<file path="src/rtl/link_ctrl_if.sv">
// Bundle of user-side, TX-lane and RX-lane signals of the link controller.
// The slave modport is the controller itself; the master modport is whatever
// drives the user beats and the deserialiser side (a testbench or the lanes).
interface link_ctrl_if;
    logic       tx_valid_in;
    logic [7:0] tx_data_in;
    logic       tx_ready;
    logic       tx_drop;
    logic [7:0] ser_data;
    logic       ser_valid;
    logic [7:0] des_data;
    logic       des_active;
    logic [7:0] rx_data;
    logic       rx_valid;
    logic       link_up;
    logic [1:0] state;
    logic       timeout;

    modport master (
        output tx_valid_in,
        output tx_data_in,
        output des_data,
        output des_active,
        input  tx_ready,
        input  tx_drop,
        input  ser_data,
        input  ser_valid,
        input  rx_data,
        input  rx_valid,
        input  link_up,
        input  state,
        input  timeout
    );

    modport slave (
        input  tx_valid_in,
        input  tx_data_in,
        input  des_data,
        input  des_active,
        output tx_ready,
        output tx_drop,
        output ser_data,
        output ser_valid,
        output rx_data,
        output rx_valid,
        output link_up,
        output state,
        output timeout
    );
endinterface

</file>
<file path="src/rtl/link_ctrl.sv">
// Link controller: trains a serial link with COM symbols, carries user bytes
// while ACTIVE, and retrains through RECOVER on lane loss or remote request.
// Optional TRAIN watchdog is compiled in when TRAIN_TIMEOUT_EN is defined;
// without it TRAIN waits forever and the timeout output is tied low.
module link_ctrl #(
    parameter int COM_TX_COUNT   = 4,
    parameter int COM_RX_COUNT   = 4,
    parameter int ERR_LIMIT      = 3,
    parameter int TIMEOUT_CYCLES = 64
) (
    input  logic        clk,
    input  logic        reset,
    link_ctrl_if.slave  bus
);

    typedef enum logic [1:0] {
        ST_RST     = 2'd0,
        ST_TRAIN   = 2'd1,
        ST_ACTIVE  = 2'd2,
        ST_RECOVER = 2'd3
    } state_t;

    localparam logic [7:0] COM = 8'hBC;
    localparam logic [7:0] IDL = 8'h7C;

    localparam int TXW = $clog2(COM_TX_COUNT + 1);
    localparam int RXW = $clog2(COM_RX_COUNT + 1);
    localparam int EW  = $clog2(ERR_LIMIT + 1);

    localparam logic [TXW-1:0] TX_MAX  = TXW'(COM_TX_COUNT);
    localparam logic [TXW-1:0] TX_LAST = TXW'(COM_TX_COUNT - 1);
    localparam logic [RXW-1:0] RX_MAX  = RXW'(COM_RX_COUNT);
    localparam logic [EW-1:0]  ERR_LAST = EW'(ERR_LIMIT - 1);

    // Every count must allow at least one cycle, otherwise the *_LAST values wrap.
    if (COM_TX_COUNT < 1 || COM_RX_COUNT < 1 || ERR_LIMIT < 1 || TIMEOUT_CYCLES < 1) begin : g_param_check
        $error("link_ctrl: count parameters must be at least 1");
    end

    state_t         state_q,     state_d;
    logic [TXW-1:0] tx_cnt_q,    tx_cnt_d;
    logic [RXW-1:0] rx_cnt_q,    rx_cnt_d;
    logic [EW-1:0]  err_cnt_q,   err_cnt_d;
    logic [7:0]     ser_data_q,  ser_data_d;
    logic           ser_valid_q, ser_valid_d;
    logic [7:0]     rx_data_q,   rx_data_d;
    logic           rx_valid_q,  rx_valid_d;
    logic           tx_drop_q,   tx_drop_d;
    logic           tx_ready;
    logic           accept;

`ifdef TRAIN_TIMEOUT_EN
    localparam int TMW = $clog2(TIMEOUT_CYCLES + 1);
    localparam logic [TMW-1:0] TMO_LAST = TMW'(TIMEOUT_CYCLES - 1);

    logic [TMW-1:0] tmo_cnt_q, tmo_cnt_d;
    logic           timeout_q, timeout_d;
`endif

    function automatic logic is_reserved(input logic [7:0] b);
        return (b == COM) || (b == IDL);
    endfunction

    // User side may only hand over beats while the link is up.
    always_comb begin
        tx_ready = (state_q == ST_ACTIVE);
        accept   = tx_ready && bus.tx_valid_in;
    end

    // Next-state, counter and registered-output logic for the link FSM.
    always_comb begin
        state_d     = state_q;
        tx_cnt_d    = tx_cnt_q;
        rx_cnt_d    = rx_cnt_q;
        err_cnt_d   = err_cnt_q;
        ser_data_d  = ser_data_q;
        ser_valid_d = 1'b0;
        rx_data_d   = rx_data_q;
        rx_valid_d  = 1'b0;
        tx_drop_d   = 1'b0;
`ifdef TRAIN_TIMEOUT_EN
        tmo_cnt_d   = tmo_cnt_q;
        timeout_d   = 1'b0;
`endif

        case (state_q)
            ST_RST: begin
                ser_data_d = 8'h00;
                tx_cnt_d   = '0;
                rx_cnt_d   = '0;
                err_cnt_d  = '0;
                state_d    = ST_TRAIN;
            end

            ST_TRAIN: begin
                ser_data_d  = COM;
                ser_valid_d = 1'b1;
                if (tx_cnt_q < TX_MAX) begin
                    tx_cnt_d = tx_cnt_q + 1'b1;
                end
                if (bus.des_active && (bus.des_data == COM)) begin
                    if (rx_cnt_q < RX_MAX) begin
                        rx_cnt_d = rx_cnt_q + 1'b1;
                    end
                end else begin
                    rx_cnt_d = '0;
                end
`ifdef TRAIN_TIMEOUT_EN
                tmo_cnt_d = tmo_cnt_q + 1'b1;
`endif
                if ((tx_cnt_q >= TX_MAX) && (rx_cnt_q >= RX_MAX)) begin
                    state_d  = ST_ACTIVE;
                    tx_cnt_d = '0;
                    rx_cnt_d = '0;
`ifdef TRAIN_TIMEOUT_EN
                    tmo_cnt_d = '0;
                end else if (tmo_cnt_q == TMO_LAST) begin
                    state_d   = ST_RECOVER;
                    timeout_d = 1'b1;
                    tx_cnt_d  = '0;
                    rx_cnt_d  = '0;
                    tmo_cnt_d = '0;
`endif
                end
            end

            ST_ACTIVE: begin
                ser_valid_d = 1'b1;
                if (accept && !is_reserved(bus.tx_data_in)) begin
                    ser_data_d = bus.tx_data_in;
                end else begin
                    ser_data_d = IDL;
                    tx_drop_d  = accept;
                end
                if (bus.des_active) begin
                    err_cnt_d = '0;
                    if (bus.des_data == COM) begin
                        state_d = ST_RECOVER;
                    end else if (bus.des_data != IDL) begin
                        rx_valid_d = 1'b1;
                        rx_data_d  = bus.des_data;
                    end
                end else if (err_cnt_q == ERR_LAST) begin
                    err_cnt_d = '0;
                    state_d   = ST_RECOVER;
                end else begin
                    err_cnt_d = err_cnt_q + 1'b1;
                end
            end

            ST_RECOVER: begin
                ser_data_d  = COM;
                ser_valid_d = 1'b1;
                if (tx_cnt_q == TX_LAST) begin
                    state_d   = ST_TRAIN;
                    tx_cnt_d  = '0;
                    rx_cnt_d  = '0;
                    err_cnt_d = '0;
                end else begin
                    tx_cnt_d = tx_cnt_q + 1'b1;
                end
            end

            default: begin
                state_d = ST_RST;
            end
        endcase
    end

    // State, counters and output registers with synchronous reset.
    always_ff @(posedge clk) begin
        if (reset) begin
            state_q     <= ST_RST;
            tx_cnt_q    <= '0;
            rx_cnt_q    <= '0;
            err_cnt_q   <= '0;
            ser_data_q  <= 8'h00;
            ser_valid_q <= 1'b0;
            rx_data_q   <= 8'h00;
            rx_valid_q  <= 1'b0;
            tx_drop_q   <= 1'b0;
        end else begin
            state_q     <= state_d;
            tx_cnt_q    <= tx_cnt_d;
            rx_cnt_q    <= rx_cnt_d;
            err_cnt_q   <= err_cnt_d;
            ser_data_q  <= ser_data_d;
            ser_valid_q <= ser_valid_d;
            rx_data_q   <= rx_data_d;
            rx_valid_q  <= rx_valid_d;
            tx_drop_q   <= tx_drop_d;
        end
    end

`ifdef TRAIN_TIMEOUT_EN
    // Watchdog counter and its one-cycle expiry pulse.
    always_ff @(posedge clk) begin
        if (reset) begin
            tmo_cnt_q <= '0;
            timeout_q <= 1'b0;
        end else begin
            tmo_cnt_q <= tmo_cnt_d;
            timeout_q <= timeout_d;
        end
    end

    assign bus.timeout = timeout_q;
`else
    assign bus.timeout = 1'b0;
`endif

    assign bus.tx_ready  = tx_ready;
    assign bus.tx_drop   = tx_drop_q;
    assign bus.ser_data  = ser_data_q;
    assign bus.ser_valid = ser_valid_q;
    assign bus.rx_data   = rx_data_q;
    assign bus.rx_valid  = rx_valid_q;
    assign bus.link_up   = (state_q == ST_ACTIVE);
    assign bus.state     = state_q;

endmodule

</file>
<file path="src/flat_wrapper.sv">
// flat-port wrapper written by rule: the top's interface ports become plain ports
module link_ctrl_flat 
#(
    parameter int COM_TX_COUNT   = 4,
    parameter int COM_RX_COUNT   = 4,
    parameter int ERR_LIMIT      = 3,
    parameter int TIMEOUT_CYCLES = 64
)
  (clk, reset, bus_tx_valid_in, bus_tx_data_in, bus_des_data, bus_des_active, bus_tx_ready, bus_tx_drop, bus_ser_data, bus_ser_valid, bus_rx_data, bus_rx_valid, bus_link_up, bus_state, bus_timeout);
  link_ctrl_if bus_i ();
  input  logic clk;
  input  logic reset;
  input wire logic [$bits(bus_i.tx_valid_in)-1:0] bus_tx_valid_in;
  input wire logic [$bits(bus_i.tx_data_in)-1:0] bus_tx_data_in;
  input wire logic [$bits(bus_i.des_data)-1:0] bus_des_data;
  input wire logic [$bits(bus_i.des_active)-1:0] bus_des_active;
  output wire logic [$bits(bus_i.tx_ready)-1:0] bus_tx_ready;
  output wire logic [$bits(bus_i.tx_drop)-1:0] bus_tx_drop;
  output wire logic [$bits(bus_i.ser_data)-1:0] bus_ser_data;
  output wire logic [$bits(bus_i.ser_valid)-1:0] bus_ser_valid;
  output wire logic [$bits(bus_i.rx_data)-1:0] bus_rx_data;
  output wire logic [$bits(bus_i.rx_valid)-1:0] bus_rx_valid;
  output wire logic [$bits(bus_i.link_up)-1:0] bus_link_up;
  output wire logic [$bits(bus_i.state)-1:0] bus_state;
  output wire logic [$bits(bus_i.timeout)-1:0] bus_timeout;
  assign bus_i.tx_valid_in = bus_tx_valid_in;
  assign bus_i.tx_data_in = bus_tx_data_in;
  assign bus_i.des_data = bus_des_data;
  assign bus_i.des_active = bus_des_active;
  assign bus_tx_ready = bus_i.tx_ready;
  assign bus_tx_drop = bus_i.tx_drop;
  assign bus_ser_data = bus_i.ser_data;
  assign bus_ser_valid = bus_i.ser_valid;
  assign bus_rx_data = bus_i.rx_data;
  assign bus_rx_valid = bus_i.rx_valid;
  assign bus_link_up = bus_i.link_up;
  assign bus_state = bus_i.state;
  assign bus_timeout = bus_i.timeout;
  link_ctrl #(.COM_TX_COUNT(COM_TX_COUNT), .COM_RX_COUNT(COM_RX_COUNT), .ERR_LIMIT(ERR_LIMIT), .TIMEOUT_CYCLES(TIMEOUT_CYCLES)) u_core (.clk(clk), .reset(reset), .bus(bus_i));
endmodule
</file>
<file path="config.mk">
export PLATFORM = ihp-sg13g2
export DESIGN_NAME = link_ctrl_flat
export DESIGN_NICKNAME = d
export VERILOG_FILES = /design/src/rtl/link_ctrl_if.sv /design/src/rtl/link_ctrl.sv /design/src/flat_wrapper.sv
export SDC_FILE = /design/constraint.sdc
export NUM_CORES = 1
export LEC_CHECK = 0
export BUFFER_PORTS_ARGS = -buffer_cell sg13g2_buf_2
export CAP_MARGIN = 10
export CORE_MARGIN = 22
export CORE_UTILIZATION = 35
export CTS_BUF_LIST = sg13g2_buf_8
export DETAILED_ROUTE_END_ITERATION = 8
export PLACE_DENSITY = 0.63
export RECOVER_POWER = 50
export SKIP_LAST_GASP = 1
export SYNTH_ARGS = -nofsm -noshare
export SYNTH_HDL_FRONTEND = slang
export SYNTH_SLANG_ARGS = --single-unit
</file>
<file path="constraint.sdc">
create_clock -name clk -period 2.9 [get_ports clk]
set_clock_uncertainty 0.2 [all_clocks]
set_input_delay 0.145 -clock clk [delete_from_list [all_inputs] [get_ports clk]]
set_output_delay 0.145 -clock clk [all_outputs]
set_load 0.005 [all_outputs]
</file>
Yosys cells after proc, flatten, opt, wreduce, memory -nomap -nowiden
Cells that the tools add are included.
{"block": "word_totals", "reg_bits": 29, "latch_bits": 0, "ram_bits": 0, "rom_bits": 0, "in_bits": 20, "output_inout_bits": 24, "wordCells": 75, "memories": 0}
{"block": "classes", "addsub": 3, "n_mul": 0, "div_mod_pow": 0, "order_cmp": 4, "eq_ne": 15, "shifts": 0, "n_mux": 23, "bitwise_logic": 3, "reduce_logical": 18}
{"cell": "case mux 8 bit (3 select lines)", "n": 1}
{"cell": "two-way mux 3 bit", "n": 7}
{"cell": "case mux 3 bit (3 select lines)", "n": 2}
{"cell": "== test 8 bit, second input constant", "n": 2}
{"cell": "two-way mux 2 bit", "n": 8}
{"cell": "== test 8 x 7 -> 1 bit, second input constant", "n": 1}
{"cell": "two-way mux 8 bit", "n": 1}
{"cell": "inequality test 8 x 7 -> 1 bit, second input constant", "n": 1}
{"cell": "case mux 2 bit (4 select lines)", "n": 1}
{"cell": "AND reduction 4 bit", "n": 2}
{"cell": "adder 3 x 1 -> 3 bit, second input constant", "n": 2}
{"cell": "== test 2 bit, second input constant", "n": 3}
{"cell": ">= comparator 3 bit, second input constant", "n": 2}
{"cell": "less-than comparator 3 bit, second input constant", "n": 2}
{"cell": "inequality test 3 x 2 -> 1 bit, second input constant", "n": 2}
{"cell": "case mux 2 bit (3 select lines)", "n": 1}
{"cell": "nonzero test 3 bit", "n": 2}
{"cell": "OR reduction 3 bit", "n": 2}
{"cell": "logical AND 1 bit", "n": 4}
{"cell": "inequality test 2 x 1 -> 1 bit, second input constant", "n": 2}
{"cell": "inequality test 4 bit, second input constant", "n": 1}
{"cell": "AND reduction 2 bit", "n": 2}
{"cell": "OR reduction 4 bit", "n": 1}
{"cell": "== test 3 x 2 -> 1 bit, second input constant", "n": 1}
{"cell": "other kinds (10)", "n": 13}

Logic depth before layout (Yosys ltp)
Gate-level depths: netlist of the first run.
{"block": "depth", "word_depth": 6, "ltp_mapped": 8, "depth_no_buf": 7}

Worst setup path after synthesis of the first run
No wires, ideal clock.
{"block": "synth_path", "path_kind": "reg-to-reg", "startpoint": "reg u_core.state_q[0], in the netlist u_core.bus.state[0]", "endpoint": "reg u_core.rx_data_q[1], in the netlist u_core.bus.rx_data[1]", "setup_time_ns": 0.126, "t_arrival_ns": 0.813, "t_required_ns": 2.574, "path_slack_ns": 1.761, "path_stages_with_launch": 9, "n_path_buf": 1, "period_less_slack_ns": 1.139, "path_cell_list": "dfrbpq_1 inv_8 nand2_2 inv_4 nand2_2 a21oi_2 buf_8 nand2b_1 a21oi_1"}
{"block": "synth_between", "elab_chain_cells": 2}
{"item": "start: declaration", "line_no": "link_ctrl.sv:40", "source": "state_t state_q, state_d;"}
{"item": "start signal: assignment", "line_no": "link_ctrl.sv:183", "source": "state_q <= state_d;"}
{"item": "== test 2 bit"}
{"item": "net bus_link_up", "line_no": "flat_wrapper.sv:23", "source": "output wire logic [$bits(bus_i.link_up)-1:0] bus_link_up;"}
{"item": "AND reduction 4 bit (no source line)"}
{"item": "end signal: assignment", "line_no": "link_ctrl.sv:189", "source": "rx_data_q <= rx_data_d;"}
{"item": "end: declaration", "line_no": "link_ctrl.sv:46", "source": "logic [7:0] rx_data_q, rx_data_d;"}
The timed path passes the listed nets, and every way through them passes these cells.
A chain may end at the register's enable or synchronous reset.

Final worst setup path of the first run
{"block": "layout_path", "startpoint": "in bus_tx_data_in[4]", "endpoint": "reg u_core.tx_drop_q, in the netlist u_core.bus.tx_drop"}
{"block": "layout_between", "elab_chain_cells": 5, "elab_cells_between_ends": 6, "classes_between": "2 x eq/ne; 4 x reduce/logical"}
{"item": "start: declaration", "line_no": "flat_wrapper.sv:14", "source": "input wire logic [$bits(bus_i.tx_data_in)-1:0] bus_tx_data_in;"}
{"item": "== test 8 bit or == test 8 x 7 -> 1 bit (tied branches)", "line_no": "link_ctrl.sv:61", "source": "return (b == COM) || (b == IDL);"}
{"item": "logical OR 1 bit (*)", "line_no": "link_ctrl.sv:61"}
{"item": "zero test 1 bit (*)", "line_no": "link_ctrl.sv:129", "source": "if (accept && !is_reserved(bus.tx_data_in)) begin"}
{"item": "logical AND 1 bit (*)", "line_no": "link_ctrl.sv:129"}
{"item": "OR reduction 3 bit (no source line) (*)"}
{"item": "end signal: assignment", "line_no": "link_ctrl.sv:191", "source": "tx_drop_q <= tx_drop_d;"}
{"item": "end: declaration", "line_no": "link_ctrl.sv:48", "source": "logic tx_drop_q, tx_drop_d;"}
Mark *: on every way between the ends. The rest lies on a longest branch, timed or not.

==> results of run 1 <==
-- worst register-to-register path, delay by kind of cell (launching register included) --
kind,cells,stage delay (ns)
flip-flops,1,0.26
AND/OR/NAND/NOR,3,0.38
buffers and inverters,3,0.60
-- metrics by stage --
step	utilization	worst slack, ns
after CTS	0.511	1.27
after floorplan	-	1.76
after global placement	0.441	1.59
after global routing	0.505	1.17
after detailed placement	0.441	1.54
final	0.505	1.24
-- path summary, 6_finish.rpt --
kind                         start                     to  slack [ns]  depth (start not counted)
min reg2reg  u_core.bus.rx_data[4]  u_core.bus.rx_data[4]        0.11                          2
min                bus_des_data[4]  u_core.bus.rx_data[4]        0.01                          3
max reg2reg    u_core.bus.state[0]     u_core.bus.tx_drop        1.35                          6
max              bus_tx_data_in[4]     u_core.bus.tx_drop        1.24                          7
-- state kept, by name (all words and copies together) (netlist names) --
register              cells
u_core.bus.rx_data        8
u_core.bus.ser_data       8
u_core.rx_cnt_q           3
u_core.tx_cnt_q           3
u_core.bus.state          2
u_core.err_cnt_q          2
u_core.bus.rx_valid       1
u_core.bus.ser_valid      1
u_core.bus.tx_drop        1
-- cell type report --
class / instances / area, sq um
clock buffer: 9 / 212
clock inverter: 3 / 16.3
fill: 449 / 3560
inverter: 11 / 72.6
multi-input combinational: 112 / 1040
sequential: 29 / 1420
tie: 30 / 218
timing repair buffer: 63 / 648
-- per-layer routing --
layer   routed length (microns)  track usage
Metal5                        0            0
Metal4                       54            0
Metal3                     2540       0.0780
Metal2                     2850        0.118
-- where the power goes --
part           switching (mW)  internal [mW]
Sequential            0.00284          0.548
Combinational          0.0242         0.0266
Clock                   0.115          0.230
-- kinds of logic (layout without fill, tap and decap cells) --
family / Yosys count / after routing / synth area share
other: 2 / 30 / 0.00552
xor gates and xnor gates: 2 / 2 / 0.0110
AOI/OAI and AO/OA: 39 / 39 / 0.145
DFF: 29 / 29 / 0.540
buffers and inverters: 17 / 86 / 0.0586
and+or+nand+nor: 71 / 71 / 0.240
-- cells in the mapped netlist (all sizes together) --
| master | number | area, sq um |
|---|---|---|
| a221oi | 1 | 14.5 |
| and4 | 1 | 14.5 |
| tielo | 1 | 7.26 |
| nor4 | 3 | 43.5 |
| nor2b | 2 | 18.1 |
| o21ai | 13 | 118 |
| tiehi | 1 | 7.26 |
| a22oi | 3 | 32.5 |
| nand2 | 16 | 123 |
| inv | 11 | 78.0 |
| buf | 6 | 76.2 |
| nand4 | 2 | 21.8 |
| xor2 | 1 | 14.5 |
| xnor2 | 1 | 14.5 |
| nand2b | 11 | 99.8 |
| nand3b | 2 | 25.4 |
| or2 | 1 | 9.07 |
| dfrbpq | 29 | 1420 |
| nor3 | 7 | 70.8 |
| and2 | 9 | 81.6 |
| nor2 | 17 | 123 |
| a21oi | 22 | 216 |
==> metrics, run 1 <==
result of the run finished clean; number of different library cells in the post-synthesis netlist 29; Yosys warning total 1; y dimension of the die 131 microns; Gate Count Post-Synth 160; type of the worst setup path input port to register; number of buffers created by CTS 9; relative slew slack 0.890; floorplan die width 131 microns; core box area 0.00719 sq mm; antenna violations before repair 0; maximum root-to-sink buffer count 2; accumulated negative setup slack 0 ns; critical path peak fanout 4; setup violation total in the final timing report 0; # H-tree levels 3; class of the worst hold path input port to register; later-pin clock latency in the skew report 0.17 ns; highest cell delay on the worst timing path 0.39 ns; cell with the largest stage delay on the worst path sg13g2_dlygate4sd3_1; detailed-route wire length per cell 21.2 microns; overall via count from detail_route 1275; number of buffer and inverter instances along the worst setup path 3; number of remaining DRC errors 0; layout cell share with drive strength beyond 1 0.140; post-route cell area 0.00363 sq mm; Clk Tree Root Cell sg13g2_buf_8; Power, Total 0.946 mW; number of clock sinks 29; total routed wirelength 5450 microns; final hold slack 0.0119 ns; crit path DAT 1.51 ns; Final Non-Filler Cells 257; number of detailed-routing iterations run before antenna repair 6; DP Cell Count 228; area of the die 0.0171 sq mm; count of routing violations after the opening detailed-route iteration 39; number of top-level pins 44; Power Density 261 mW/mm^2; vias per inst 4.96; vias in the first global route 1361; Avg Inst Size Synth 16.4 sq um; Max Freq 603 MHz; wire length of the first global-routing pass 8860 microns; initial core utilization 0.366; crit share post-route 0.572; # hold bufs at CTS 17; CP required 2.75 ns; clock-pin slew reported for the worst setup and hold paths after clock tree synthesis 0.02 ns; Antenna diodes 0; post-CTS setup buffer count 0; area added between synthesis and finish 37.8%; number of failing hold endpoints at the final stage 0; pins over their fanout limit 0; max cap viols 0; family of cells with the greatest summed delay on the critical path buffers and inverters; crit-path cells dlygate4sd3_1, buf_2, nand4_1, nor3_1, nand2_1, nor3_1, dlygate4sd3_1; all-layer global routing usage 0.0479; Worst setup SP type input port; Min Clock Period, post-route 1.66 ns; crit end category register; post-place instance area 0.00317 sq mm; nets@finish 276; final estimated routing congestion in global placement 0.548; pin count of the biggest net entering global routing 9; number of synthesized register bits 29; number of core rows 22; Post-CTS Resized 0; RSZ-0062 raised after global routing false; count of buffers inserted at the top-level ports 42; transition time of the tightest slew-check pin 0.275 ns; synthesized area 0.00263 sq mm; Detailed Place HPWL 4070 microns; maximum VDD drop 6.42 mV; TritonCTS clock tree done; overflow left after global routing 0; most frequent cells in the layout 29 x sg13g2_dfrbpq_1, 29 x sg13g2_tiehi, 26 x sg13g2_buf_1, 20 x sg13g2_buf_2, 19 x sg13g2_a21oi_1; sequential share of the synthesized area 0.540; leak pwr 236 nW; antenna violation net count after detailed routing 0; tap cell count 0; Final Max Tran Viols 0
Note: power is estimated with default switching activity, not from simulation.
==> run 2: changes to the inputs <==
- ABC_AREA: not set -> 1
- clock period: 2.9 -> 1.55 ns (I/O delays scaled with it)
==> run 2 against run 1 <==
Against the previous run: flip-flop and latch count stayed put; register-to-register slack worse by 1.2 ns; largest cell class unchanged; combinational power grew to 9.5 times the previous value.
==> metrics, run 2 <==
startpoint of the most critical setup path bus_tx_data_in[2]; vias per inst 4.87; count of buffers inserted at the top-level ports 42; CP required 1.40 ns; antenna violation net count after detailed routing 0; maximum VDD drop 3.66 mV; max cap viols 0; Routed Metal4 length 50 microns; synthesized area 0.00262 sq mm; Detailed Place HPWL 4200 microns; crit share post-route 0.922; Min Clock Period, post-route 1.43 ns; number of buffers created by CTS 9; Worst Slack Setup Final 0.120 ns; prevailing post-synth register cell sg13g2_dfrbpq_1; all-layer global routing usage 0.0498; largest area contributor in the synthesized netlist sg13g2_dfrbpq_1; overall via count from detail_route 1353; final estimated routing congestion in global placement 0.548; Metal2 GRT Util 0.123; reg-to-reg slack, setup 0.14 ns; number of detailed-routing iterations run before antenna repair 4; TritonCTS clock tree done; wire length of the first global-routing pass 9170 microns; Final Non-Filler Cells 278; core utilization of the finished layout 0.518; area fraction of the dominant cell type after synthesis 0.542; worst setup path endpoint u_core.bus.tx_drop; top post-synthesis cells by count 32 x sg13g2_nor2_1, 29 x sg13g2_dfrbpq_1, 29 x sg13g2_nand2_1; Yosys warning total 1; count of routing violations after the opening detailed-route iteration 26; antenna violations before repair 0; most frequent cells in the layout 33 x sg13g2_nor2_1, 29 x sg13g2_nand2_1, 29 x sg13g2_dfrbpq_1, 29 x sg13g2_tiehi, 28 x sg13g2_buf_1; setup violation total in the final timing report 0; critical path peak fanout 2; Avg Inst Size Synth 15.0 sq um; Worst setup SP type input port; Post-CTS Resized 0; relative slew slack 0.926; post-place instance area 0.00321 sq mm; type of the worst setup path input port to register; DP Cell Count 246; Power Density 647 mW/mm^2; core box area 0.00719 sq mm; most instantiated library cell after synthesis sg13g2_nor2_1; total routed wirelength 5530 microns; overflow left after global routing 0; clock-pin slew reported for the worst setup and hold paths after clock tree synthesis 0.03 ns; detailed-route wire length per cell 19.9 microns; transition time of the tightest slew-check pin 0.185 ns; tap cell count 0; area added between synthesis and finish 42.0%; Metal3 track demand over resource 0.0811; post-route cell area 0.00372 sq mm; number of failing hold endpoints at the final stage 0; crit end category register; later-pin clock latency in the skew report 0.17 ns; nets@finish 297; Metal4 Use GR 0; floorplan die width 131 microns; worst setup slack after placement 0.182 ns; leak pwr 235 nW; number of remaining DRC errors 0; Final Max Tran Viols 0; crit path DAT 1.28 ns; class of the worst hold path register to register; number of top-level pins 44; busiest layer in global routing Metal2; Max Freq 699 MHz; accumulated negative setup slack 0 ns; # H-tree levels 3; capture instance of the worst register-to-register path u_core.bus.rx_data[4]; # hold bufs at CTS 20; Metal2 wire length 2950 microns; pins over their fanout limit 0; number of clock sinks 29; layout cell share with drive strength beyond 1 0.140; register area 0.00142 sq mm; number of different library cells in the post-synthesis netlist 24; Antenna diodes 0; vias in the first global route 1396; r2r worst-path depth 9; pin count of the biggest net entering global routing 9; post-CTS setup buffer count 0; commonest non-fill, non-tap cell in the layout sg13g2_nor2_1; RSZ-0062 raised after global routing false; sequential share of the synthesized area 0.542; number of synthesized register bits 29; y dimension of the die 131 microns; initial core utilization 0.365; Gate Count Post-Synth 175; Area contributors post-synth sg13g2_dfrbpq_1 54%, sg13g2_nor2_1 8.9%, sg13g2_nand2_1 8.0%, sg13g2_a21oi_1 4.8%, sg13g2_nor3_1 4.2%; number of core rows 22; Clk Tree Root Cell sg13g2_buf_8; r2r startpoint u_core.bus.state[1]; result of the run finished clean; worst hold path cell count 2; maximum root-to-sink buffer count 2; filler cell count in the final layout 424; wire length on Metal3 2530 microns; area of the die 0.0170 sq mm; multi-input gate area in the final layout 0.00103 sq mm
==> run 2: cell types whose count changed after synthesis, sizes merged, moves of 3 or more <==
cell	previous run	this run
nand2	16	31
o21ai	13	3
inv	11	20
nor2b	2	7
a21oi	22	14
nor3	7	13
nand3	0	3
nand2b	11	2
and2	9	0
nor2	17	37
==> run 2: logic make-up after synthesis <==
logic type	count (synthesis)	synth area share
buf+inv	24	0.0589
compound gates	19	0.0685
other cells	2	0.00554
simple gates	100	0.319
xor+xnor	1	0.00554
flops	29	0.542
==> run 2: area by class of cell <==
type / count / area share
Inverter: 20 / 0.0336
Tie cell: 30 / 0.0585
Clock inverter: 3 / 0.00439
Sequential cell: 29 / 0.382
Clock buffer: 9 / 0.0570
Multi-Input combinational cell: 120 / 0.276
Timing Repair Buffer: 67 / 0.189
==> run 2: worst min path at each step <==
stage                                     start                     to  slack [ns]
after CTS                 u_core.bus.rx_data[5]  u_core.bus.rx_data[5]        0.09
final                     u_core.bus.rx_data[5]  u_core.bus.rx_data[5]        0.08
after floorplan                           reset   u_core.bus.ser_valid       -0.06
after global routing      u_core.bus.rx_data[5]  u_core.bus.rx_data[5]        0.10
after global placement                    reset    u_core.bus.rx_valid        0.05
after detailed placement                  reset    u_core.bus.rx_valid        0.05
==> run 2: worst max-delay path, stage by stage <==
cell	delay [ns]
sg13g2_dlygate4sd3_1	0.35
sg13g2_buf_2	0.08
sg13g2_nor2b_1	0.10
sg13g2_nand4_1	0.17
sg13g2_nor4_1	0.12
sg13g2_dlygate4sd3_1	0.40
==> run 2: power by group <==
group          switching [mW]  internal, mW
clock                   0.223         0.430
combinational           0.284         0.199
sequential             0.0543          1.22
==> run 2: routing by layer <==
layer,share of wire,up-vias
Metal2,0.53,583
Metal5,0,-
Metal3,0.46,16
Metal1,-,754
Metal4,0.0090,0
==> run 2: metrics by stage <==
| stage | total power, mW | hold WS [ns] |
|---|---|---|
| finish | 2.41 | 0.0827 |
| global route | 2.55 | 0.103 |
| CTS | 2.46 | 0.0891 |
| detailed placement | 1.77 | 0.0471 |
| global placement | 1.76 | 0.0499 |
| floorplan | 1.55 | -0.0614 |
==> run 3: changes to the inputs <==
- ABC_AREA: 1 -> not set
- CTS_BUF_LIST: sg13g2_buf_8 -> sg13g2_buf_4
==> run 3 against run 2 <==
Against the previous run: via count fell by 6.6%; die area up 0.28%; setup slack worse by 0.099 ns; critical path depth rose by 1; final cell count decreased by 5.4%; critical path type unchanged; worst hold slack better by 0.021 ns; global-route usage down 0.097 points; count of clock-buffer cells in the layout is the same; register-to-register slack worse by 0.05 ns; maximum frequency is 6.5% lower.
==> metrics, run 3 (synthesis results as in run 1) <==
crit-path cells dlygate4sd3_1, buf_2, nand2b_1, nor4_2, a21oi_1, a221oi_1, dlygate4sd3_1; nets@finish 282; total routed wirelength 5560 microns; detailed-route wire length per cell 21.1 microns; number of failing hold endpoints at the final stage 0; Min Clock Period, post-route 1.53 ns; final hold slack 0.103 ns; critical path peak fanout 3; cell with the largest stage delay on the worst path sg13g2_dlygate4sd3_1; transition time of the tightest slew-check pin 0.262 ns; Metal2 wire length 3030 microns; Routed Metal4 length 36 microns; number of top-level pins 44; TritonCTS clock tree done; antenna violations before repair 0; Power Density 418 mW/mm^2; worst setup slack after placement 0.227 ns; Final Non-Filler Cells 263; wire length on Metal3 2500 microns; pins over their fanout limit 0; Max Freq 654 MHz; class of the worst hold path input port to register; number of clock sinks 29; crit end category register; number of remaining DRC errors 0; relative slew slack 0.896; crit share post-route 0.986; Detailed Place HPWL 4170 microns; floorplan die width 131 microns; number of buffers created by CTS 9; leak pwr 236 nW; pin count of the biggest net entering global routing 9; initial core utilization 0.366; number of buffer and inverter instances along the worst setup path 3; core box area 0.00719 sq mm; later-pin clock latency in the skew report 0.22 ns; area of the die 0.0171 sq mm; post-CTS setup buffer count 0; Power, Total 1.53 mW; y dimension of the die 131 microns; core utilization of the finished layout 0.510; layout cell share with drive strength beyond 1 0.163; max cap viols 0; antenna violation net count after detailed routing 0; number of detailed-routing iterations run before antenna repair 4; crit path DAT 1.43 ns; overflow left after global routing 0; DP Cell Count 228; vias in the first global route 1436; count of routing violations after the opening detailed-route iteration 38; vias per inst 4.81; final estimated routing congestion in global placement 0.551; result of the run finished clean; most frequent cells in the layout 29 x sg13g2_dfrbpq_1, 29 x sg13g2_tiehi, 24 x sg13g2_buf_2, 23 x sg13g2_dlygate4sd3_1, 22 x sg13g2_buf_1; maximum root-to-sink buffer count 2; wire length of the first global-routing pass 8960 microns; Final Max Tran Viols 0; Clk Tree Root Cell sg13g2_buf_4; Worst setup SP type input port; Antenna diodes 0; tap cell count 0; Worst Slack Setup Final 0.0213 ns; filler cell count in the final layout 436; overall via count from detail_route 1264; # H-tree levels 3; number of core rows 22; setup violation total in the final timing report 0; maximum VDD drop 5.86 mV; all-layer global routing usage 0.0488; count of buffers inserted at the top-level ports 42; clock-pin slew reported for the worst setup and hold paths after clock tree synthesis 0.04 ns; RSZ-0062 raised after global routing true; family of cells with the greatest summed delay on the critical path buffers and inverters; Most common cell on crit path sg13g2_dlygate4sd3_1; area added between synthesis and finish 39.3%; type of the worst setup path input port to register; CP required 1.45 ns; highest cell delay on the worst timing path 0.39 ns
[run 3: changes by cell type in the layout (fill, tap and decap cells not counted), moves of 6 or more]
cell	before	now
sg13g2_and2_1	0	9
sg13g2_buf_1	28	22
sg13g2_buf_4	0	9
sg13g2_buf_8	9	0
sg13g2_inv_1	20	12
sg13g2_nand2_1	29	14
sg13g2_nand2b_1	2	11
sg13g2_nor2_1	33	17
sg13g2_nor3_1	12	5
sg13g2_o21ai_1	3	13
[run 3: worst paths after layout]
path	from	end	slack, ns	cells past startpoint
worst max-delay path	bus_des_data[6]	u_core.bus.state[0]	0.02	7
worst min-delay path	bus_des_data[2]	u_core.rx_cnt_q[1]	0.10	6
worst max register to register	u_core.bus.state[0]	u_core.bus.ser_data[4]	0.09	7
worst min register to register	u_core.bus.rx_data[1]	u_core.bus.rx_data[1]	0.10	2
[run 3: timing repair]
| item | 4_1_cts | 5_1_grt |
|---|---|---|
| hold endpoints to repair | 25 | 0 |
| hold buffers | 23 | 0 |
| endpoints found under the setup margin | 0 | 2 |
| gates resized for setup | 0 | 1 |
[run 3: power by group]
group,internal (mW),switching [mW]
registers,1.02,0.00525
clock network,0.217,0.180
logic,0.0585,0.0471
total,1.30,0.232
[run 3: layer usage]
metal | part of all wire | vias to the layer above | global-route usage
Metal1 | - | 731 | -
Metal2 | 0.54 | 529 | 0.125
Metal3 | 0.45 | 4 | 0.0762
Metal4 | 0.0065 | 0 | 0
Metal5 | 0 | - | 0
[run 3: per-stage QoR]
step,TNS (ns),instance area (sq um)
after global placement,0,3170
after floorplan,0,2830
after CTS,0,3690
after global routing,-0.0152,3670
after detailed placement,0,3170
final,0,3670
[run 3: layout make-up]
| class | instances | area [sq um] | area share |
|---|---|---|---|
| Clock buffer | 9 | 131 | 0.0356 |
| Clock inverter | 3 | 16.3 | 0.00446 |
| Inverter | 11 | 78.0 | 0.0213 |
| Multi-Input combinational cell | 112 | 1050 | 0.286 |
| Sequential cell | 29 | 1420 | 0.388 |
| Tie cell | 30 | 218 | 0.0594 |
| Timing Repair Buffer | 69 | 753 | 0.205 |
[run 3: worst min-delay path, delay by kind of cell]
| kind | cells | cell delay [ns] |
|---|---|---|
| AOI/OAI and AO/OA | 2 | 0.10 |
| and+or+nand+nor | 3 | 0.24 |
| buffers and inverters | 1 | 0.06 |
